===== config.mk =====
export PLATFORM = ihp-sg13g2
export DESIGN_NAME = tap_period_ctrl
export DESIGN_NICKNAME = d
export VERILOG_FILES = /design/src/rtl/taptempo_pkg.sv /design/src/rtl/period_avg.sv /design/src/rtl/tap_period_ctrl.sv
export SDC_FILE = /design/constraint.sdc
export NUM_CORES = 1
export LEC_CHECK = 0
export ABC_AREA = 1
export BUFFER_PORTS_ARGS = -buffer_cell sg13g2_buf_2
export CAP_MARGIN = 15
export CORE_ASPECT_RATIO = 1.5
export CORE_MARGIN = 25
export CORE_UTILIZATION = 37
export CTS_CLUSTER_SIZE = 7
export DETAILED_ROUTE_END_ITERATION = 12
export SLEW_MARGIN = 20
export SYNTH_ARGS = -nofsm -noshare
export SYNTH_HDL_FRONTEND = slang
export SYNTH_SLANG_ARGS = --single-unit

===== constraint.sdc =====
create_clock -name clk_i -period 9.8 [get_ports clk_i]
set_input_delay 0.49 -clock clk_i [delete_from_list [all_inputs] [get_ports clk_i]]
set_output_delay 0.49 -clock clk_i [all_outputs]
set_load 0.02 [all_outputs]

===== src/rtl/taptempo_pkg.sv =====
// Shared constants and types for the tap-tempo datapath.
//   TICK_NS            duration of one timepulse tick
//   DEF_MIN_TICKS      default shortest accepted tap interval (~120 ms)
//   DEF_TIMEOUT_TICKS  default interval at which a measurement is abandoned (~2 s)
//   HIST_DEPTH/SHIFT   moving-average depth and its log2
//   state_e            tap_period_ctrl FSM encoding
package taptempo_pkg;

  localparam int TICK_NS           = 5120;
  localparam int DEF_MIN_TICKS     = 23438;
  localparam int DEF_TIMEOUT_TICKS = 390625;
  localparam int HIST_DEPTH        = 4;
  localparam int HIST_SHIFT        = 2;

  typedef enum logic {
    ST_IDLE    = 1'b0,
    ST_MEASURE = 1'b1
  } state_e;

endpackage


===== src/rtl/period_avg.sv =====
// Four-slot interval history with moving-average output stage.
//   clk_i, rstn_i    clock, asynchronous active-low reset
//   cap_valid_i      a new interval has been captured this cycle
//   cap_val_i        the captured interval in ticks
//   timeout_i        measurement abandoned: next capture reseeds the history
//   period_o         averaged interval (sum of slots >> HIST_SHIFT)
//   period_valid_o   period_o holds an unconsumed result
//   period_ready_i   consumer accepts period_o
module period_avg
  import taptempo_pkg::*;
#(
  parameter int COUNT_WIDTH = 20
) (
  input  logic                   clk_i,
  input  logic                   rstn_i,
  input  logic                   cap_valid_i,
  input  logic [COUNT_WIDTH-1:0] cap_val_i,
  input  logic                   timeout_i,
  output logic [COUNT_WIDTH-1:0] period_o,
  output logic                   period_valid_o,
  input  logic                   period_ready_i
);

  localparam int SUM_W = COUNT_WIDTH + HIST_SHIFT;

  logic [COUNT_WIDTH-1:0] slot_q [HIST_DEPTH];
  logic [COUNT_WIDTH-1:0] slot_d [HIST_DEPTH];
  logic                   first_q, first_d;
  logic                   pipe_q, pipe_d;
  logic [SUM_W-1:0]       sum_q, sum_d;
  logic [SUM_W-1:0]       hist_sum;
  logic [COUNT_WIDTH-1:0] period_q, period_d;
  logic                   valid_q, valid_d;

  // History update: the first capture after reset or timeout fills every
  // slot so the average is not dragged toward zero or stale intervals.
  always_comb begin
    first_d = first_q;
    for (int i = 0; i < HIST_DEPTH; i++) slot_d[i] = slot_q[i];
    if (cap_valid_i) begin
      first_d = 1'b0;
      if (first_q) begin
        for (int i = 0; i < HIST_DEPTH; i++) slot_d[i] = cap_val_i;
      end else begin
        slot_d[0] = cap_val_i;
        for (int i = 1; i < HIST_DEPTH; i++) slot_d[i] = slot_q[i-1];
      end
    end else if (timeout_i) begin
      first_d = 1'b1;
    end
  end

  // The adder works on the post-update slots so the sum register is loaded
  // on the capture edge, keeping tap-to-valid latency at two cycles.
  always_comb begin
    hist_sum = '0;
    for (int i = 0; i < HIST_DEPTH; i++) hist_sum = hist_sum + SUM_W'(slot_d[i]);
  end

  always_comb begin
    sum_d    = cap_valid_i ? hist_sum : sum_q;
    pipe_d   = cap_valid_i;
    period_d = period_q;
    valid_d  = valid_q;
    // A fresh result overrides both a pending value and an acceptance.
    if (pipe_q) begin
      period_d = sum_q[SUM_W-1:HIST_SHIFT];
      valid_d  = 1'b1;
    end else if (valid_q && period_ready_i) begin
      valid_d = 1'b0;
    end
  end

  always_ff @(posedge clk_i or negedge rstn_i) begin
    if (!rstn_i) begin
      for (int i = 0; i < HIST_DEPTH; i++) slot_q[i] <= '0;
      first_q  <= 1'b1;
      pipe_q   <= 1'b0;
      sum_q    <= '0;
      period_q <= '0;
      valid_q  <= 1'b0;
    end else begin
      for (int i = 0; i < HIST_DEPTH; i++) slot_q[i] <= slot_d[i];
      first_q  <= first_d;
      pipe_q   <= pipe_d;
      sum_q    <= sum_d;
      period_q <= period_d;
      valid_q  <= valid_d;
    end
  end

  assign period_o       = period_q;
  assign period_valid_o = valid_q;

endmodule


===== src/rtl/tap_period_ctrl.sv =====
// Tap interval measurement: counts timepulse ticks between debounced taps,
// rejects taps closer than MIN_TICKS, abandons at TIMEOUT_TICKS, and feeds
// accepted intervals to the moving-average stage.
//   clk_i, rstn_i    clock, asynchronous active-low reset
//   tp_i             timepulse strobe (one cycle)
//   tap_i            debounced tap pulse (one cycle)
//   period_o         averaged interval in ticks, valid/ready handshake
//   period_valid_o   period_o valid
//   period_ready_i   consumer accepts period_o
//   timeout_o        one-cycle pulse when a measurement is abandoned
//   busy_o           high while measuring
module tap_period_ctrl
  import taptempo_pkg::*;
#(
  parameter int COUNT_WIDTH   = 20,
  parameter int MIN_TICKS     = DEF_MIN_TICKS,
  parameter int TIMEOUT_TICKS = DEF_TIMEOUT_TICKS
) (
  input  logic                   clk_i,
  input  logic                   rstn_i,
  input  logic                   tp_i,
  input  logic                   tap_i,
  output logic [COUNT_WIDTH-1:0] period_o,
  output logic                   period_valid_o,
  input  logic                   period_ready_i,
  output logic                   timeout_o,
  output logic                   busy_o
);

  // The timeout keeps the counter below TIMEOUT_TICKS, so it can never wrap
  // as long as the timeout itself fits in COUNT_WIDTH bits.
  if (TIMEOUT_TICKS <= MIN_TICKS ||
      longint'(TIMEOUT_TICKS) >= (longint'(1) << COUNT_WIDTH)) begin : g_param_check
    $error("tap_period_ctrl: need MIN_TICKS < TIMEOUT_TICKS < 2**COUNT_WIDTH");
  end

  localparam logic [COUNT_WIDTH-1:0] MIN_L     = COUNT_WIDTH'(MIN_TICKS);
  localparam logic [COUNT_WIDTH:0]   TIMEOUT_L = (COUNT_WIDTH+1)'(TIMEOUT_TICKS);

  state_e                 state_q, state_d;
  logic [COUNT_WIDTH-1:0] cnt_q, cnt_d;
  logic                   timeout_q, timeout_d;
  logic [COUNT_WIDTH:0]   cnt_inc;
  logic                   cap_valid;
  logic [COUNT_WIDTH-1:0] cap_val;

  assign cnt_inc = {1'b0, cnt_q} + (COUNT_WIDTH+1)'(1);

  always_comb begin
    state_d   = state_q;
    cnt_d     = cnt_q;
    timeout_d = 1'b0;
    cap_valid = 1'b0;
    // A tick landing on the tap cycle belongs to the interval being closed.
    cap_val   = cnt_q + COUNT_WIDTH'(tp_i);
    case (state_q)
      ST_IDLE: begin
        if (tap_i) begin
          cnt_d   = '0;
          state_d = ST_MEASURE;
        end
      end
      ST_MEASURE: begin
        // An accepted tap takes priority over a coincident timeout tick.
        if (tap_i && cnt_q >= MIN_L) begin
          cap_valid = 1'b1;
          cnt_d     = '0;
        end else if (tp_i) begin
          if (cnt_inc < TIMEOUT_L) begin
            cnt_d = cnt_inc[COUNT_WIDTH-1:0];
          end else begin
            state_d   = ST_IDLE;
            timeout_d = 1'b1;
          end
        end
      end
      default: state_d = ST_IDLE;
    endcase
  end

  always_ff @(posedge clk_i or negedge rstn_i) begin
    if (!rstn_i) begin
      state_q   <= ST_IDLE;
      cnt_q     <= '0;
      timeout_q <= 1'b0;
    end else begin
      state_q   <= state_d;
      cnt_q     <= cnt_d;
      timeout_q <= timeout_d;
    end
  end

  period_avg #(
    .COUNT_WIDTH(COUNT_WIDTH)
  ) u_avg (
    .clk_i          (clk_i),
    .rstn_i         (rstn_i),
    .cap_valid_i    (cap_valid),
    .cap_val_i      (cap_val),
    .timeout_i      (timeout_d),
    .period_o       (period_o),
    .period_valid_o (period_valid_o),
    .period_ready_i (period_ready_i)
  );

  assign timeout_o = timeout_q;
  assign busy_o    = (state_q == ST_MEASURE);

endmodule


===== ihp-sg13g2_excerpts/config.mk =====
# From ihp-sg13g2/config.mk (excerpt)
# A value set with ?= is a default, which the design's own settings replace.
export DONT_USE_CELLS += \
sg13g2_lgcp_1 \
sg13g2_sighold \
sg13g2_slgcp_1 \
sg13g2_dfrbp_2
export IO_PLACER_V ?= Metal2
export IO_PLACER_H ?= Metal3
export MIN_ROUTING_LAYER    ?= Metal2
export MAX_ROUTING_LAYER    ?= Metal5

===== ihp-sg13g2_excerpts/tech.lef =====
# From ihp-sg13g2/lef/sg13g2_tech.lef (excerpt)
LAYER Metal2
  TYPE ROUTING ;
  DIRECTION VERTICAL ;
  PITCH 0.48 ;
  WIDTH 0.20 ;
END Metal2
LAYER Metal3
  TYPE ROUTING ;
  DIRECTION HORIZONTAL ;
  PITCH 0.42 ;
  WIDTH 0.20 ;
END Metal3
LAYER Metal4
  TYPE ROUTING ;
  DIRECTION VERTICAL ;
  PITCH 0.48 ;
  WIDTH 0.20 ;
END Metal4
LAYER Metal5
  TYPE ROUTING ;
  DIRECTION HORIZONTAL ;
  PITCH 0.42 ;
  WIDTH 0.20 ;
END Metal5
# From ihp-sg13g2/lef/sg13g2_stdcell.lef (excerpt)
SITE CoreSite
  CLASS CORE ;
  SIZE 0.48 BY 3.78 ;
END CoreSite

===== ihp-sg13g2_excerpts/setRC.tcl =====
# From ihp-sg13g2/setRC.tcl (excerpt)
# kohm/um and pF/um, for estimates until the routed wires are extracted.
set_layer_rc -layer Metal2 -resistance 2.53519E-03 -capacitance 1.69121E-04
set_layer_rc -layer Metal3 -resistance 1.54329E-03 -capacitance 1.82832E-04
set_layer_rc -layer Metal4 -resistance 6.31424E-04 -capacitance 1.66454E-04
set_layer_rc -layer Metal5 -resistance 6.84051E-04 -capacitance 8.57431E-05
set_wire_rc -signal -resistance 2.07259E-03 -capacitance 1.73072E-04
set_wire_rc -clock -resistance 2.48603E-03 -capacitance 1.44812E-04

===== ihp-sg13g2_excerpts/cells.lib =====
/* Parts of the Liberty data used for synthesis and timing (excerpt, values as in the source).
   Cells: for some kinds of gate, the type with the most total area after synthesis of the first
   run. Some cells of the worst setup path after synthesis of the first run are included. Delay
   tables are given for some arcs of that path, cut to the rows and columns near its slews and
   loads. Of an arc's conditions, only those that set its delay on the path are kept. The other
   tables are samples, cut to their first index points. Everything else is left out. */
/* ihp-sg13g2/lib/sg13g2_stdcell_typ_1p20V_25C.lib */
library (sg13g2_stdcell_typ_1p20V_25C) {
  delay_model : table_lookup;
  capacitive_load_unit (1,pf);
  leakage_power_unit : "1pW";
  time_unit : "1ns";
  voltage_unit : "1V";
  nom_temperature : 25;
  nom_voltage : 1.2;
  operating_conditions (sg13g2_stdcell_typ_1p20V_25C) {
    process : 1;
    temperature : 25;
    voltage : 1.2;
  }
  power_lut_template (POWER_7x7ds1) {
    variable_1 : input_transition_time;
    variable_2 : total_output_net_capacitance;
  }
  lu_table_template (TIMING_DELAY_7x7ds1) {
    variable_1 : input_net_transition;
    variable_2 : total_output_net_capacitance;
  }
  power_lut_template (passive_POWER_7x1ds1) {
    variable_1 : input_transition_time;
  }
  cell (sg13g2_a21oi_1) {
    area : 9.072;
    pin (Y) {
      direction : "output";
      function : "!((A1*A2)+B1)";
      max_capacitance : 0.3;
      timing () {
        related_pin : "B1";
        timing_sense : negative_unate;
        timing_type : combinational;
        when : "(A1 * !A2)";
        cell_fall (TIMING_DELAY_7x7ds1) {
          index_1 ("0.0186, 0.0966");
          index_2 ("0.001, 0.0234, 0.039");
          values ( \
            "0.0222611, 0.0743531, 0.10908", \
            "0.0440485, 0.120523, 0.158282" \
          );
        }
      }
    }
    pin (A1) {
      direction : "input";
      capacitance : 0.00301392;
      rise_capacitance : 0.00298592;
      fall_capacitance : 0.00304192;
    }
    pin (A2) {
      direction : "input";
      capacitance : 0.00304949;
      rise_capacitance : 0.00309582;
      fall_capacitance : 0.00300316;
    }
    pin (B1) {
      direction : "input";
      capacitance : 0.00287829;
      rise_capacitance : 0.0029488;
      fall_capacitance : 0.00280779;
    }
  }
  cell (sg13g2_buf_4) {
    area : 14.5152;
    pin (X) {
      direction : "output";
      function : "A";
      max_capacitance : 1.2;
      timing () {
        related_pin : "A";
        timing_sense : positive_unate;
        timing_type : combinational;
        cell_rise (TIMING_DELAY_7x7ds1) {
          index_1 ("0.0186, 0.0966, 0.174");
          index_2 ("0.001, 0.0936");
          values ( \
            "0.0708627, 0.146472", \
            "0.112562, 0.189354", \
            "0.142069, 0.221334" \
          );
        }
      }
    }
    pin (A) {
      direction : "input";
      capacitance : 0.00370215;
      rise_capacitance : 0.0038592;
      fall_capacitance : 0.00354511;
    }
  }
  cell (sg13g2_dfrbpq_1) {
    area : 48.9888;
    cell_leakage_power : 510.516;
    pin (Q) {
      direction : "output";
      function : "IQ";
      max_capacitance : 0.3;
    }
    pin (CLK) {
      direction : "input";
      capacitance : 0.00276968;
      rise_capacitance : 0.00296935;
      fall_capacitance : 0.00253673;
      internal_power () {
        rise_power (passive_POWER_7x1ds1) {
          index_1 ("0.0186, 0.0966");
          values ( \
            "0.0110468, 0.0106605" \
          );
        }
      }
    }
    pin (D) {
      direction : "input";
      capacitance : 0.00141962;
      rise_capacitance : 0.00140953;
      fall_capacitance : 0.00142972;
    }
    pin (RESET_B) {
      direction : "input";
      capacitance : 0.00508666;
      rise_capacitance : 0.00509659;
      fall_capacitance : 0.00507838;
    }
    ff (IQ,IQN) {
      clear : "RESET_B'";
      clocked_on : "CLK";
      next_state : "D";
    }
  }
  cell (sg13g2_inv_1) {
    area : 5.4432;
    cell_leakage_power : 63.0032;
    pin (Y) {
      direction : "output";
      function : "!(A)";
      max_capacitance : 0.3;
    }
    pin (A) {
      direction : "input";
      capacitance : 0.00286745;
      rise_capacitance : 0.0029192;
      fall_capacitance : 0.00281571;
    }
  }
  cell (sg13g2_nand2_1) {
    area : 7.2576;
    cell_leakage_power : 81.2456;
    pin (Y) {
      direction : "output";
      function : "!(A*B)";
      max_capacitance : 0.3;
      timing () {
        related_pin : "A";
        timing_sense : negative_unate;
        timing_type : combinational;
        cell_rise (TIMING_DELAY_7x7ds1) {
          index_1 ("0.0186, 0.0966");
          index_2 ("0.001, 0.0234");
          values ( \
            "0.022718, 0.0868603", \
            "0.0437056, 0.129513" \
          );
        }
      }
      internal_power () {
        related_pin : "B";
        rise_power (POWER_7x7ds1) {
          index_1 ("0.0186, 0.0966, 0.174");
          index_2 ("0.001, 0.0234, 0.039");
          values ( \
            "0.00191815, 0.00206323, 0.00203896", \
            "0.00176814, 0.00192937, 0.00193448", \
            "0.00188254, 0.00186873, 0.00190522" \
          );
        }
      }
    }
    pin (A) {
      direction : "input";
      capacitance : 0.00288593;
      rise_capacitance : 0.00292764;
      fall_capacitance : 0.00284422;
    }
    pin (B) {
      direction : "input";
      capacitance : 0.00297812;
      rise_capacitance : 0.00309603;
      fall_capacitance : 0.0028602;
    }
  }
  cell (sg13g2_nor2_1) {
    area : 7.2576;
    pin (Y) {
      direction : "output";
      function : "!(A+B)";
      max_capacitance : 0.3;
      timing () {
        related_pin : "B";
        timing_sense : negative_unate;
        timing_type : combinational;
        cell_rise (TIMING_DELAY_7x7ds1) {
          index_1 ("0.0186, 0.0966");
          index_2 ("0.001, 0.0234, 0.039");
          values ( \
            "0.0354437, 0.167884, 0.257977", \
            "0.0583183, 0.203188, 0.293381" \
          );
        }
      }
    }
    pin (A) {
      direction : "input";
      capacitance : 0.00304068;
      rise_capacitance : 0.00301218;
      fall_capacitance : 0.00306918;
    }
    pin (B) {
      direction : "input";
      capacitance : 0.00291906;
      rise_capacitance : 0.00299277;
      fall_capacitance : 0.00284534;
    }
  }
  cell (sg13g2_o21ai_1) {
    area : 9.072;
    pin (Y) {
      direction : "output";
      function : "!((A1+A2)*B1)";
      max_capacitance : 0.3;
      timing () {
        related_pin : "A2";
        timing_sense : negative_unate;
        timing_type : combinational;
        cell_rise (TIMING_DELAY_7x7ds1) {
          index_1 ("0.0186, 0.0966");
          index_2 ("0.001, 0.0234");
          values ( \
            "0.0584838, 0.216364", \
            "0.0878974, 0.251992" \
          );
        }
      }
    }
    pin (A1) {
      direction : "input";
      capacitance : 0.00337155;
      rise_capacitance : 0.00346418;
      fall_capacitance : 0.00327892;
    }
    pin (A2) {
      direction : "input";
      capacitance : 0.0033406;
      rise_capacitance : 0.00352754;
      fall_capacitance : 0.00315366;
    }
    pin (B1) {
      direction : "input";
      capacitance : 0.00320963;
      rise_capacitance : 0.00329962;
      fall_capacitance : 0.00311964;
    }
  }
  cell (sg13g2_xnor2_1) {
    area : 14.5152;
    pin (Y) {
      direction : "output";
      function : "!(A^B)";
      max_capacitance : 0.3;
      timing () {
        related_pin : "B";
        timing_sense : positive_unate;
        timing_type : combinational;
        when : "A";
        cell_fall (TIMING_DELAY_7x7ds1) {
          index_1 ("0.0186, 0.0966");
          index_2 ("0.001, 0.0234, 0.039");
          values ( \
            "0.0719399, 0.16319, 0.226812", \
            "0.103958, 0.197621, 0.261463" \
          );
        }
      }
    }
    pin (A) {
      direction : "input";
      capacitance : 0.00562179;
      rise_capacitance : 0.00565498;
      fall_capacitance : 0.0055886;
    }
    pin (B) {
      direction : "input";
      capacitance : 0.00508831;
      rise_capacitance : 0.00510961;
      fall_capacitance : 0.00506701;
    }
  }
}

# Yosys cells after proc, flatten, opt, wreduce, memory -nomap -nowiden
# Cells that the tools add are included.
word_totals:
  out_inout_bits: 23
  elab_cells: 50
  input_bits: 5
  regBits: 147
op_classes:
  muxes: 22
  n_lt_le_gt_ge: 2
  n_eq_ne: 3
  reduce_logical: 5
  addsub: 5
  bitwise_logic: 1
op_table:
  columns: ["cell", "count"]
  rows:
  - ["20-bit two-way mux", 4]
  - ["80-bit two-way mux", 1]
  - ["60-bit two-way mux", 1]
  - ["22-bit by 20-bit adder with 22-bit output", 2]
  - ["20-bit case mux with 2 select lines", 1]
  - ["20-bit by 1-bit adder with 21-bit output (second input constant)", 1]
  - ["20-bit by 20-bit adder with 21-bit output", 1]
  - ["21-bit by 19-bit less-than comparator with 1-bit output (second input constant)", 1]
  - ["20-bit by 1-bit adder with 20-bit output", 1]
  - ["20-bit by 15-bit >= comparator with 1-bit output (second input constant)", 1]
  - ["1-bit two-way mux", 14]
  - ["2-bit nonzero test", 2]
  - ["3-bit by 1-bit != test with 1-bit output (second input constant)", 1]
  - ["3-bit by 2-bit != test with 1-bit output (second input constant)", 1]
  - ["3-bit AND reduction", 1]
  - ["1-bit logical AND", 2]
  - ["2-bit != test (second input constant)", 1]
  - ["1-bit case mux with 2 select lines", 1]
  - ["1-bit NOT", 1]

# Logic depth before layout (Yosys ltp)
# Gate-level depths: netlist of the first run.
depth:
  word_depth: 8
  depth_mapped: 47
  mapped_depth_nobuf: 45

# Hierarchy
# A second synthesis of the first run with hierarchy kept.
hier_totals:
  hier_cells: 1075
  area_unflattened_um2: 16079.0
by_module_without_submodules:
  columns: ["module", "instances", "cells_per_inst", "seq_area_each_um2", "area_each_um2"]
  rows:
  - ["period_avg", 1, 808, 6025.6, 12934.6]
  - ["tap_period_ctrl", 1, 267, 1077.8, 3144.4]

# Worst setup path after synthesis of the first run
# Ideal clock, no wire load.
synth_path:
  kind: "input port to flip-flop"
  start: "input port tp_i"
  end: "register u_avg.sum_q[20]"
  required_ns: 9.682
  setup_ns: 0.118
  cell_stages: 35
  n_path_buf: 2
  path_slack_ns: 6.296
  arrival_ns: 3.387
  path_cell_list: "buf_2 -> buf_4 -> nand2_1 -> xnor2_1 -> nor2_1 -> a21oi_1 -> o21ai_1 -> xnor2_1 -> nand2_2 -> nand3_1 -> nand3_1 -> nand3_1 -> nand3_1 -> nand3_1 -> nand2_2 -> nand2_2 -> nand3_1 -> nand2_2 -> nand3b_1 -> nand2_2 -> xor2_1 -> xnor2_1 -> xnor2_1 -> nand2_2 -> nand2_2 -> nand3_1 -> nand2_2 -> nand3_1 -> nand2_2 -> nand3_1 -> nand3_1 -> nand2_2 -> nand2_2 -> nand3_1 -> nand2_1"
synth_lines:
  columns: ["element", "line_no", "text"]
  rows:
  - ["start: declaration", "tap_period_ctrl.sv:21", "input logic tp_i,"]
  - ["end signal: assignment", "period_avg.sv:86", "sum_q <= sum_d;"]
  - ["end: declaration", "period_avg.sv:30", "logic [SUM_W-1:0] sum_q, sum_d;"]

# Cells and area after synthesis of the first run, for the excerpt's cell types
synth_cell_usage:
  columns: ["lib_cell", "count", "area_um2"]
  rows:
  - ["dfrbpq_1", 145, 7103.4]
  - ["nand2_1", 250, 1814.4]
  - ["inv_1", 162, 881.8]
  - ["nor2_1", 109, 791.1]
  - ["a21oi_1", 77, 698.5]
  - ["xnor2_1", 34, 493.5]
  - ["o21ai_1", 54, 489.9]
  - ["buf_4", 7, 101.6]
  - ["other types (24)", 332, 3537.2]
  - ["total", 1170, 15911.4]

# Slew, load and delay along the worst setup path after synthesis of the first run
# Ideal clock, no wire load.
synth_path_start:
  kind: "input port to flip-flop"
  port_arrival_ns: 0.4900
synth_path_arcs:
  columns: ["lib_cell", "arc", "edge_in_out", "input_transition_ns", "output_load_pF", "cell_delay_ns"]
  rows:
  - ["buf_2", "A -> X", "rise -> rise", 0.0000, 0.0151, 0.0686]
  - ["buf_4", "A -> X", "rise -> rise", 0.0417, 0.0304, 0.1073]
  - ["nand2_1", "B -> Y", "rise -> fall", 0.0478, 0.0079, 0.0743]
  - ["xnor2_1", "B -> Y", "fall -> fall", 0.0617, 0.0059, 0.1099]
  - ["nor2_1", "B -> Y", "fall -> rise", 0.0571, 0.0052, 0.0730]
  - ["a21oi_1", "B1 -> Y", "rise -> fall", 0.0683, 0.0032, 0.0427]
  - ["o21ai_1", "A2 -> Y", "fall -> rise", 0.0457, 0.0102, 0.1341]
  - ["xnor2_1", "A -> Y", "rise -> rise", 0.1376, 0.0120, 0.1607]
  - ["nand2_2", "B -> Y", "rise -> fall", 0.1357, 0.0086, 0.0842]
  - ["nand3_1", "A -> Y", "fall -> rise", 0.0552, 0.0117, 0.0714]
  - ["nand3_1", "A -> Y", "rise -> fall", 0.0752, 0.0114, 0.1294]
  - ["nand3_1", "A -> Y", "fall -> rise", 0.1224, 0.0088, 0.0846]
  - ["[11 not listed]", null, null, null, null, null]
  - ["nand2_2", "B -> Y", "rise -> fall", 0.1173, 0.0084, 0.0798]
  - ["nand2_2", "A -> Y", "fall -> rise", 0.0474, 0.0058, 0.0352]
  - ["nand3_1", "A -> Y", "rise -> fall", 0.0281, 0.0083, 0.0922]
  - ["nand2_2", "A -> Y", "fall -> rise", 0.0952, 0.0058, 0.0482]
  - ["nand3_1", "A -> Y", "rise -> fall", 0.0373, 0.0083, 0.0956]
  - ["nand2_2", "A -> Y", "fall -> rise", 0.0949, 0.0058, 0.0481]
  - ["nand3_1", "A -> Y", "rise -> fall", 0.0373, 0.0057, 0.0791]
  - ["nand3_1", "A -> Y", "fall -> rise", 0.0738, 0.0086, 0.0687]
  - ["nand2_2", "A -> Y", "rise -> fall", 0.0588, 0.0110, 0.0629]
  - ["nand2_2", "A -> Y", "fall -> rise", 0.0514, 0.0029, 0.0314]
  - ["nand3_1", "A -> Y", "rise -> fall", 0.0228, 0.0028, 0.0566]
  - ["nand2_1", "A -> Y", "fall -> rise", 0.0521, 0.0014, 0.0331]
synth_capture:
  arrival_ns: 3.3866
  required_ns: 9.6824
  path_slack_ns: 6.2959

==> out/qor.txt, run 1 <==
Outcome = finished, violations left
Violated checks = max-fanout violations
Crit-path slowest cell = dfrbpq_1
Slew Limit Fails = 0
Register Area = 0.00710 mm²
Net Count, Synth = 1175
Total track usage = 0.0565
DP HPWL = 21600 µm
Routed Metal2 length = 15700 µm
Vias per inst = 5.94
Largest net degree at the start of global routing = 17
Final ANT Viol Nets = 0
Max Cap Viol = 0
Pint = 0.00217 W
Combinational share of power = 0.414
Sw frac = 0.333
Pwr Density = 182 mW/mm²
Initial antenna violation count = 0
Clock Pin Slew Worst Setup and Hold Paths = 0.03 ns
Setup bufs post-CTS = 0
H-tree depth = 5
Endpoint, Worst Hold = u_avg.period_o[14]$_DFFE_PN0P_
Final Hold Vio Count = 0
Starting DRT DRC Count = 357
Die span in x = 219 µm
Fin util = 0.425
Vias in the first global route = 7652
CP most frequent cell = nand2_2
Max-slew headroom = 0.847
Fill cells = 2634
Buf/Inv on CP = 10
Clock sink total = 145
Worst-path maximum fanout = 8
Setup CP Type = flop to flop
Crit path launch type = flop
DRC viols = 0
Flop pwr share = 0.369
R2r setup slk = 5.28 ns
Multi-input logic area = 0.00754 mm²
Die span in y = 304 µm
Share of the yosys chip area belonging to registers = 0.446
CTS buffer count = 49
CTS tree = built
CP required = 10.05 ns
Reg2Reg Depth = 38
Die area = 0.0667 mm²
Clock Skews = 0.0125 ns
Port bufs = 27
Antenna cells = 0
Least-Margin Pin Slew = 0.383 ns
DR WL/cell = 21.3 µm
Cell variety after synth = 32
Max stage delay on crit path = 0.22 ns
Worst r2r src = cnt_q[16]$_DFFE_PN0P_
Endpoint type of the worst setup path = flop
Setup TNS = 0 ns
Total wire length = 27500 µm
Worst hold path type = flop to flop
Max Clock Freq = 221 MHz
Min Hold Slack = 0.289 ns
Crit-path leading delay family = simple AND/OR/NAND/NOR gates
Arrival time worst endpoint = 4.77 ns
Share of layout cells above drive strength 1 = 0.0853
Synth Warn # = 1
Tap cells = 0
First-pass GRT wire length = 45700 µm
CTS max path bufs = 3
CTS Root Cell = buf_8
Via count = 7664
GPL Wtd Cong = 0.475
Post-route cell area = 0.0179 mm²
Mapped Area = 0.0159 mm²
RR Endpoint = u_avg.sum_q[20]$_DFFE_PN0P_
RSZ-0062 raised after global routing = false
CTS Hold Bufs = 0
Crit path time final = 4.52 ns
Cells after Synth = 1170
Avg Inst Size Synth = 13.6 µm²
CTS resizes = 0
Overflow after GRT = 0
Total power = 0.00325 W
Worst hold path startpoint = u_avg.sum_q[16]$_DFFE_PN0P_
Wire length on Metal3 = 11200 µm
Row Count = 66
Placed cell areas = 0.0163 mm²
Max-fanout violation count = 1
Maximum VDD drop = 0.0102 V
Post-layout nets = 1282
Clock power share = 0.217
WL Metal4 = 618 µm
Top_reg_cell synth = dfrbpq_1
Router iterations before antenna repair = 5
Leak = 1600 nW
Period utilisation layout = 0.461
Area growth syn-to-layout = 12.2%
IO Pins = 28
Flops & latches, synth = 145
WHS Path Cells = 2
Worst skew pair latency = 0.37 ns
Starting Density = 0.379
Setup violations, final = 0
Core Region = 0.0420 mm²
Switch Pwr = 0.00108 W
[flip-flops by register name, summed over array words and instances, names as in the netlist]
| name | flops |
|---|---|
| busy_o | 1 |
| cnt_q | 20 |
| timeout_o | 1 |
| u_avg.first_q | 1 |
| u_avg.period_o | 20 |
| u_avg.period_valid_o | 1 |
| u_avg.pipe_q | 1 |
| u_avg.slot_q | 80 |
| u_avg.sum_q | 20 |
[worst max-delay path by stage]
| stage | depth (start not counted) | end | startpoint |
|---|---|---|---|
| 4_1_cts | 38 | u_avg.sum_q[20]$_DFFE_PN0P_ | cnt_q[16]$_DFFE_PN0P_ |
| 3_3_place_gp | 38 | u_avg.sum_q[20]$_DFFE_PN0P_ | cnt_q[16]$_DFFE_PN0P_ |
| 3_5_place_dp | 38 | u_avg.sum_q[20]$_DFFE_PN0P_ | cnt_q[16]$_DFFE_PN0P_ |
| 5_1_grt | 38 | u_avg.sum_q[20]$_DFFE_PN0P_ | cnt_q[16]$_DFFE_PN0P_ |
| 2_1_floorplan | 35 | u_avg.sum_q[20]$_DFFE_PN0P_ | tp_i |
| 6_report | 38 | u_avg.sum_q[20]$_DFFE_PN0P_ | cnt_q[16]$_DFFE_PN0P_ |
[cell usage after synthesis (7+ instances only)]
| cell type | instances | share of area |
|---|---|---|
| buf_1 | 20 | 0.0091 |
| xor2_1 | 12 | 0.011 |
| xnor2_1 | 34 | 0.031 |
| mux2_1 | 12 | 0.014 |
| nor2_1 | 109 | 0.050 |
| inv_1 | 162 | 0.055 |
| buf_4 | 7 | 0.0064 |
| nand2b_1 | 33 | 0.019 |
| nor2b_1 | 24 | 0.014 |
| nand3_1 | 88 | 0.050 |
| a221oi_1 | 23 | 0.021 |
| a22oi_1 | 23 | 0.016 |
| a21oi_1 | 77 | 0.044 |
| dfrbpq_1 | 145 | 0.45 |
| o21ai_1 | 54 | 0.031 |
| and2_1 | 9 | 0.0051 |
| nor3_1 | 7 | 0.0040 |
| a21o_1 | 11 | 0.0088 |
| nand2_2 | 24 | 0.016 |
| nand3b_1 | 13 | 0.010 |
| nand2_1 | 250 | 0.11 |
[layout by cell type (no fill, tap or decap), drive strengths merged, types with 24 or more instances in the layout]
master / synthesis / final
inv: 167 / 182
a21oi: 77 / 77
nand2: 274 / 274
buf: 35 / 140
dfrbpq: 145 / 145
o21ai: 54 / 54
nand3: 88 / 88
xnor2: 34 / 34
nor2: 109 / 109
nor2b: 24 / 24
nand2b: 34 / 34
[area by class of cell]
type,count,share of cell area
Multi-Input combinational cell,823,0.422
Inverter,167,0.0516
Clock buffer,49,0.0842
Sequential cell,145,0.398
Clock inverter,15,0.00457
Timing Repair Buffer,91,0.0397
[worst register-to-register path: cells and delay by family, from the launching register on]
family                 cells  stage delay, ns
AND/OR/NAND/NOR           23            2.15
buffers and inverters     10            1.41
flip-flops                 1            0.22
XOR/XNOR                   3            0.45
AO/OA/AOI/OAI              2            0.19
[cells by family (layout without fill, tap and decap cells)]
logic type      after synthesis  after routing  synth area share
flops                       145            145             0.446
buf+inv                     202            322            0.0798
compound gates              188            188             0.120
mux                          12             12            0.0137
simple gates                577            577             0.298
xor+xnor                     46             46            0.0420
[through the flow]
| step | std cells | setup slack [ns] |
|---|---|---|
| CTS | 1290 | 5.29 |
| global route | 1290 | 4.69 |
| global placement | 1226 | 5.46 |
| detailed placement | 1226 | 5.30 |
| floorplan | 1170 | 6.30 |
| finish | 1290 | 5.28 |
[routing by layer]
layer	vias up	GRT usage	share of wire
Metal2	3422	0.149	0.57
Metal5	-	0	0.000036
Metal3	115	0.0838	0.41
Metal1	4125	-	-
Metal4	2	0.0000652	0.022
[power groups by stage]
stage,combinational (W),clock [W],sequential (W)
6_report,0.00135,0.000706,0.00120
5_1_grt,0.00155,0.000741,0.00122
4_1_cts,0.00135,0.000713,0.00120
3_5_place_dp,0.00135,0,0.00121
3_3_place_gp,0.00132,0,0.00120
2_1_floorplan,0.00108,0,0.00121
No activity file was read; power rests on OpenSTA's default activity.
==> run 2: changes to the inputs <==
Clock period 9.8 ns to 4.3 ns, I/O delays scaled along.
==> run 2 against run 1 <==
Compared with the run above:
- the run still ends with max-fanout violations unresolved
- global-route usage about the same
- sequential power up 130%
- worst hold slack worse by 0.23 ns
- flip-flop and latch count unchanged
- maximum frequency up 13%
- highest routed layer is now Metal4
==> out/qor.txt, run 2 (synthesized netlist as in run 1, its figures left out) <==
Pre-CTS setup slack = 0.245 ns (-5.05 ns)
Area growth syn-to-layout = 14.7%
Clock Skews = 0.00981 ns (-0.00271 ns)
Vias per inst = 5.97 (+0.52%)
Overflow after GRT = 0 (unchanged)
Fill cells = 2585 (-1.9%)
CTS Hold Bufs = 0 (unchanged)
Max-fanout violation count = 1 (unchanged)
Max Clock Freq = 249 MHz (+13%)
Die span in y = 304 µm (unchanged)
Router iterations before antenna repair = 5 (unchanged)
Placed Cells = 1232 (+0.49%)
Starting Density = 0.379 (unchanged)
CP most frequent cell = nand3_1
Setup CP Type = flop to flop
Largest net degree at the start of global routing = 17 (unchanged)
Most flop-heavy register = u_avg.slot_q
Largest register FFs = 80 (unchanged)
Violated checks = max-fanout violations
Worst-path maximum fanout = 6 (-2)
Least-Margin Pin Slew = 0.307 ns (-0.0755 ns)
Crit-path slowest cell = nor4_2
Die area = 0.0667 mm² (unchanged)
CTS tree = built
Final Hold Vio Count = 0 (unchanged)
IO Pins = 28 (unchanged)
Starting DRT DRC Count = 422 (+18%)
Placed cell areas = 0.0163 mm² (+0.29%)
CTS buffer count = 49 (unchanged)
Setup violations, final = 0 (unchanged)
Antenna cells = 0 (unchanged)
Total wire length = 28100 µm (+2.3%)
Maximum VDD drop = 0.00989 V (-2.6%)
Period utilisation layout = 0.933 (+0.472)
Buf/Inv on CP = 3 (-7)
CP required = 4.55 ns (-5.50 ns)
Vias in the first global route = 7723 (+0.93%)
Max stage delay on crit path = 0.23 ns (about the same)
Crit path time final = 4.01 ns (-0.505 ns)
Post-route non-filler standard cell count = 1328 (+2.9%)
Clock sink total = 145 (unchanged)
Worst skew pair latency = 0.37 ns (about the same)
First-pass GRT wire length = 45500 µm (-0.52%)
Setup ws final = 0.290 ns (-4.99 ns)
Leak = 1580 nW (-0.77%)
Final ANT Viol Nets = 0 (unchanged)
Tap cells = 0 (unchanged)
Row Count = 66 (unchanged)
H-tree depth = 5 (unchanged)
Endpoint type of the worst setup path = flop
CTS max path bufs = 3 (unchanged)
Worst hold path type = input port to flop
Setup TNS = 0 ns (unchanged)
Core Region = 0.0420 mm² (unchanged)
Slew Limit Fails = 0 (unchanged)
Max-slew headroom = 0.877 (+0.0301)
DP HPWL = 21600 µm (about the same)
Commonest non-fill, non-tap cell in the layout = nand2_1
Arrival time worst endpoint = 4.26 ns (-0.51 ns)
Clock Pin Slew Worst Setup and Hold Paths = 0.03 ns (about the same)
DR WL/cell = 21.2 µm (-0.59%)
DRC viols = 0 (unchanged)
Post-layout nets = 1320 (+3.0%)
Port bufs = 27 (unchanged)
Max Cap Viol = 0 (unchanged)
Share of layout cells above drive strength 1 = 0.106 (+0.0209)
GPL Wtd Cong = 0.476 (about the same)
Initial antenna violation count = 0 (unchanged)
Via count = 7931 (+3.5%)
Crit-path leading delay family = simple AND/OR/NAND/NOR gates
Pwr Density = 412 mW/mm² (+130%)
Outcome = finished, violations left
Fin util = 0.434 (+0.00915)
Crit path launch type = flop
Most frequent cells in the layout = nand2_1, inv_1, dfrbpq_1, nor2_1, buf_1
Post-route cell area = 0.0182 mm² (+2.2%)
Total track usage = 0.0565 (-0.0000867)
CTS Root Cell = buf_8
Die span in x = 219 µm (unchanged)
## run 2: path summary, 6_finish.rpt
kind / start / slack [ns] / end / cells past startpoint
setup / recovery: cnt_q[19]$_DFFE_PN0P_ / 0.29 / u_avg.sum_q[20]$_DFFE_PN0P_ / 37
hold / removal: period_ready_i / 0.06 / u_avg.period_valid_o$_DFFE_PN0P_ / 3
setup reg to reg: cnt_q[19]$_DFFE_PN0P_ / 0.29 / u_avg.sum_q[20]$_DFFE_PN0P_ / 37
hold reg to reg: u_avg.sum_q[14]$_DFFE_PN0P_ / 0.29 / u_avg.period_o[12]$_DFFE_PN0P_ / 2
max in group asynchronous: rstn_i / 3.25 / u_avg.period_o[8]$_DFFE_PN0P_ / 5
min in group asynchronous: rstn_i / 0.07 / u_avg.first_q$_DFFE_PN1P_ / 1
## run 2: tightest hold or removal path, delay by kind of cell
kind	cells	cell delay (ns)
compound gates	1	0.10
buf+inv	2	0.08
## run 2: repair_timing
item                                    4_1_cts  5_1_grt
gates resized for setup                       0       31
setup buffers                                 0       32
endpoints found under the setup margin        0        5
## run 2: cell type report
cell class / instances / area (µm²) / area share
Timing Repair Buffer: 129 / 1020 / 0.0558
Sequential cell: 145 / 7120 / 0.390
Multi-Input combinational cell: 823 / 7600 / 0.416
Clock inverter: 15 / 81.6 / 0.00448
Inverter: 167 / 929 / 0.0509
Clock buffer: 49 / 1500 / 0.0824
## run 2: metal layers
layer / global-route usage / routed length (µm) / vias up
Metal1: - / - / 4211
Metal5: 0 / 0 / -
Metal2: 0.148 / 15900 / 3578
Metal4: 0 / 719 / 0
Metal3: 0.0846 / 11500 / 142
## run 2: power breakdown
part	internal [W]	switching [W]	total (W)
logic	0.00133	0.00186	0.00319
clock network	0.00111	0.000484	0.00160
registers	0.00257	0.000165	0.00273
## run 2: per-stage QoR
step / hold WS [ns] / power [W]
finish: 0.0557 / 0.00752
global route: 0.0164 / 0.00809
CTS: 0.0315 / 0.00743
detailed placement: 0.284 / 0.00582
global placement: 0.277 / 0.00576
floorplan: 0.271 / 0.00522
==> run 3: changes to the inputs <==
Settings changed: MAX_ROUTING_LAYER set to Metal4.
Clock period 4.3 ns to 5.03 ns, I/O delays scaled along.
==> run 3 against run 2 <==
Compared with the run above:
- the flow still finishes with violations (max-fanout violations)
- clock power decreased by 14%
- power shrank 16%
- critical path depth decreased by 4
- setup slack better by 0.49 ns
- worst hold slack gained 0.036 ns
- maximum frequency shrank 5.6%
- sequential power shrank 15%
- final cell count down 2.6%
- flip-flop and latch count unchanged
- largest cell class unchanged
- largest power group unchanged
- highest routed layer unchanged
==> out/qor.txt, run 3 (synthesized netlist as in run 1, its figures left out) <==
CP required = 5.28 ns (+0.73 ns)
Overflow after GRT = 0 (unchanged)
Worst skew pair latency = 0.37 ns (about the same)
Placed Cells = 1229 (-0.24%)
Worst hold path startpoint = period_ready_i
Reg2Reg Depth = 33 (-11%)
Most flop-heavy register = u_avg.slot_q
Multi-input logic area = 0.00754 mm² (-0.74%)
Initial antenna violation count = 0 (unchanged)
Pint = 0.00423 W (-16%)
Leak = 1590 nW (+0.49%)
CTS Hold Bufs = 0 (unchanged)
IO Pins = 28 (unchanged)
R2r setup slk = 0.78 ns (+0.49 ns)
Fill cells = 2662 (+3.0%)
Switch Pwr = 0.00212 W (-16%)
RSZ-0062 raised after global routing = false
Least-Margin Pin Slew = 0.333 ns (+0.0255 ns)
Share of layout cells above drive strength 1 = 0.0851 (-0.0211)
Placed cell areas = 0.0163 mm² (-0.16%)
Starting Density = 0.379 (unchanged)
Router iterations before antenna repair = 4 (-1)
Clock Pin Slew Worst Setup and Hold Paths = 0.03 ns (about the same)
Sw frac = 0.334 (about the same)
Endpoint type of the worst setup path = flop
Row Count = 66 (unchanged)
GPL Wtd Cong = 0.584 (+23%)
CTS Root Cell = buf_8
Tap cells = 0 (unchanged)
Via count = 7779 (-1.9%)
RR Endpoint = u_avg.sum_q[20]$_DFFE_PN0P_
Setup TNS = 0 ns (unchanged)
Clock sink total = 145 (unchanged)
Max-slew headroom = 0.867 (-0.0102)
Crit path launch type = flop
Vias per inst = 6.02 (+0.74%)
Setup CP Type = flop to flop
Die span in y = 304 µm (unchanged)
Most frequent cells in the layout = nand2_1, inv_1, dfrbpq_1, nor2_1, nand3_1
Period utilisation layout = 0.844 (-0.0883)
DP HPWL = 21900 µm (+1.5%)
Core Region = 0.0420 mm² (unchanged)
WHS Path Cells = 3 (unchanged)
DRC viols = 0 (unchanged)
DR WL/cell = 21.7 µm (+2.3%)
Max Cap Viol = 0 (unchanged)
Violated checks = max-fanout violations
Final Hold Vio Count = 0 (unchanged)
Pwr Density = 355 mW/mm² (-14%)
Starting DRT DRC Count = 385 (-8.8%)
Worst r2r src = cnt_q[14]$_DFFE_PN0P_
Endpoint, Worst Hold = u_avg.period_valid_o$_DFFE_PN0P_
Slew Limit Fails = 0 (unchanged)
Setup bufs post-CTS = 0 (unchanged)
Worst hold path type = input port to flop
Combinational share of power = 0.416 (-0.009)
Fin util = 0.425 (-0.00863)
Total track usage = 0.0784 (+0.0219)
CTS resizes = 0 (unchanged)
Total wire length = 28000 µm (-0.39%)
CP most frequent cell = nand2_2
Port bufs = 27 (unchanged)
Register Area = 0.00710 mm² (-0.18%)
CTS tree = built
Largest net degree at the start of global routing = 17 (unchanged)
Setup violations, final = 0 (unchanged)
Antenna cells = 0 (unchanged)
Commonest non-fill, non-tap cell in the layout = nand2_1
Vias in the first global route = 7711 (-0.16%)
Arrival time worst endpoint = 4.50 ns (+0.24 ns)
Max-fanout violation count = 1 (unchanged)
Post-route cell area = 0.0179 mm² (-2.0%)
Flop pwr share = 0.368 (+0.005)
CTS max path bufs = 3 (unchanged)
First-pass GRT wire length = 45900 µm (+0.87%)
Max Clock Freq = 235 MHz (-5.6%)
Final ANT Viol Nets = 0 (unchanged)
Die span in x = 219 µm (unchanged)
Maximum VDD drop = 0.0249 V (+150%)
Area growth syn-to-layout = 12.4%
CTS buffer count = 49 (unchanged)
Post-route non-filler standard cell count = 1293 (-2.6%)
Die area = 0.0667 mm² (unchanged)
Largest register FFs = 80 (unchanged)
Max stage delay on crit path = 0.24 ns (about the same)
Crit-path slowest cell = nor2_1
Clock Skews = 0.00841 ns (-0.00140 ns)
Crit path time final = 4.25 ns (+0.237 ns)
Clock power share = 0.216 (+0.004)
Post-layout nets = 1285 (-2.7%)
H-tree depth = 5 (unchanged)
Worst-path maximum fanout = 8 (+2)
Outcome = finished, violations left
## run 3: through the flow
stage	power (W)	hold WS (ns)	worst slack, ns
floorplan	0.00446	0.271	1.71
global placement	0.00493	0.278	0.867
detailed placement	0.00498	0.281	0.846
CTS	0.00637	0.0579	0.817
global route	0.00681	0.0577	0.194
finish	0.00635	0.0918	0.783
## run 3: per-layer routing
metal / up-vias / wire length [µm] / track usage
Metal5: - / 0 / -
Metal4: 0 / 844 / 0.000782
Metal1: 4131 / - / -
Metal3: 149 / 11200 / 0.0831
Metal2: 3499 / 16000 / 0.150
## run 3: worst max-delay path: cells and delay by family (launching register included)
family / cells / cell delay, ns
xor gates and xnor gates: 3 / 0.45
buffers and inverters: 7 / 1.14
DFF: 1 / 0.21
and+or+nand+nor: 23 / 2.33
## run 3: final cells by class
type,count,area share
clock buffer,49,0.0841
clock inverter,15,0.00457
inverter,167,0.0515
multi-input combinational,823,0.422
sequential,145,0.397
timing repair buffer,94,0.0409
## run 3: power by group through the flow
stage	logic, W	clock network, W	registers (W)
2_1_floorplan	0.00211	0	0.00235
3_3_place_gp	0.00259	0	0.00234
3_5_place_dp	0.00264	0	0.00235
4_1_cts	0.00265	0.00139	0.00234
5_1_grt	0.00300	0.00144	0.00237
6_report	0.00264	0.00137	0.00233
## run 3: how the worst max path moves through the flow
| stage | depth (start not counted) | startpoint | to | slack (ns) |
|---|---|---|---|---|
| 2_1_floorplan | 38 | cnt_q[13]$_DFFE_PN0P_ | u_avg.sum_q[20]$_DFFE_PN0P_ | 1.71 |
| 3_3_place_gp | 33 | cnt_q[12]$_DFFE_PN0P_ | u_avg.sum_q[20]$_DFFE_PN0P_ | 0.87 |
| 3_5_place_dp | 35 | cnt_q[11]$_DFFE_PN0P_ | u_avg.sum_q[20]$_DFFE_PN0P_ | 0.85 |
| 4_1_cts | 33 | cnt_q[14]$_DFFE_PN0P_ | u_avg.sum_q[20]$_DFFE_PN0P_ | 0.82 |
| 5_1_grt | 39 | cnt_q[12]$_DFFE_PN0P_ | u_avg.sum_q[20]$_DFFE_PN0P_ | 0.19 |
| 6_report | 33 | cnt_q[14]$_DFFE_PN0P_ | u_avg.sum_q[20]$_DFFE_PN0P_ | 0.78 |
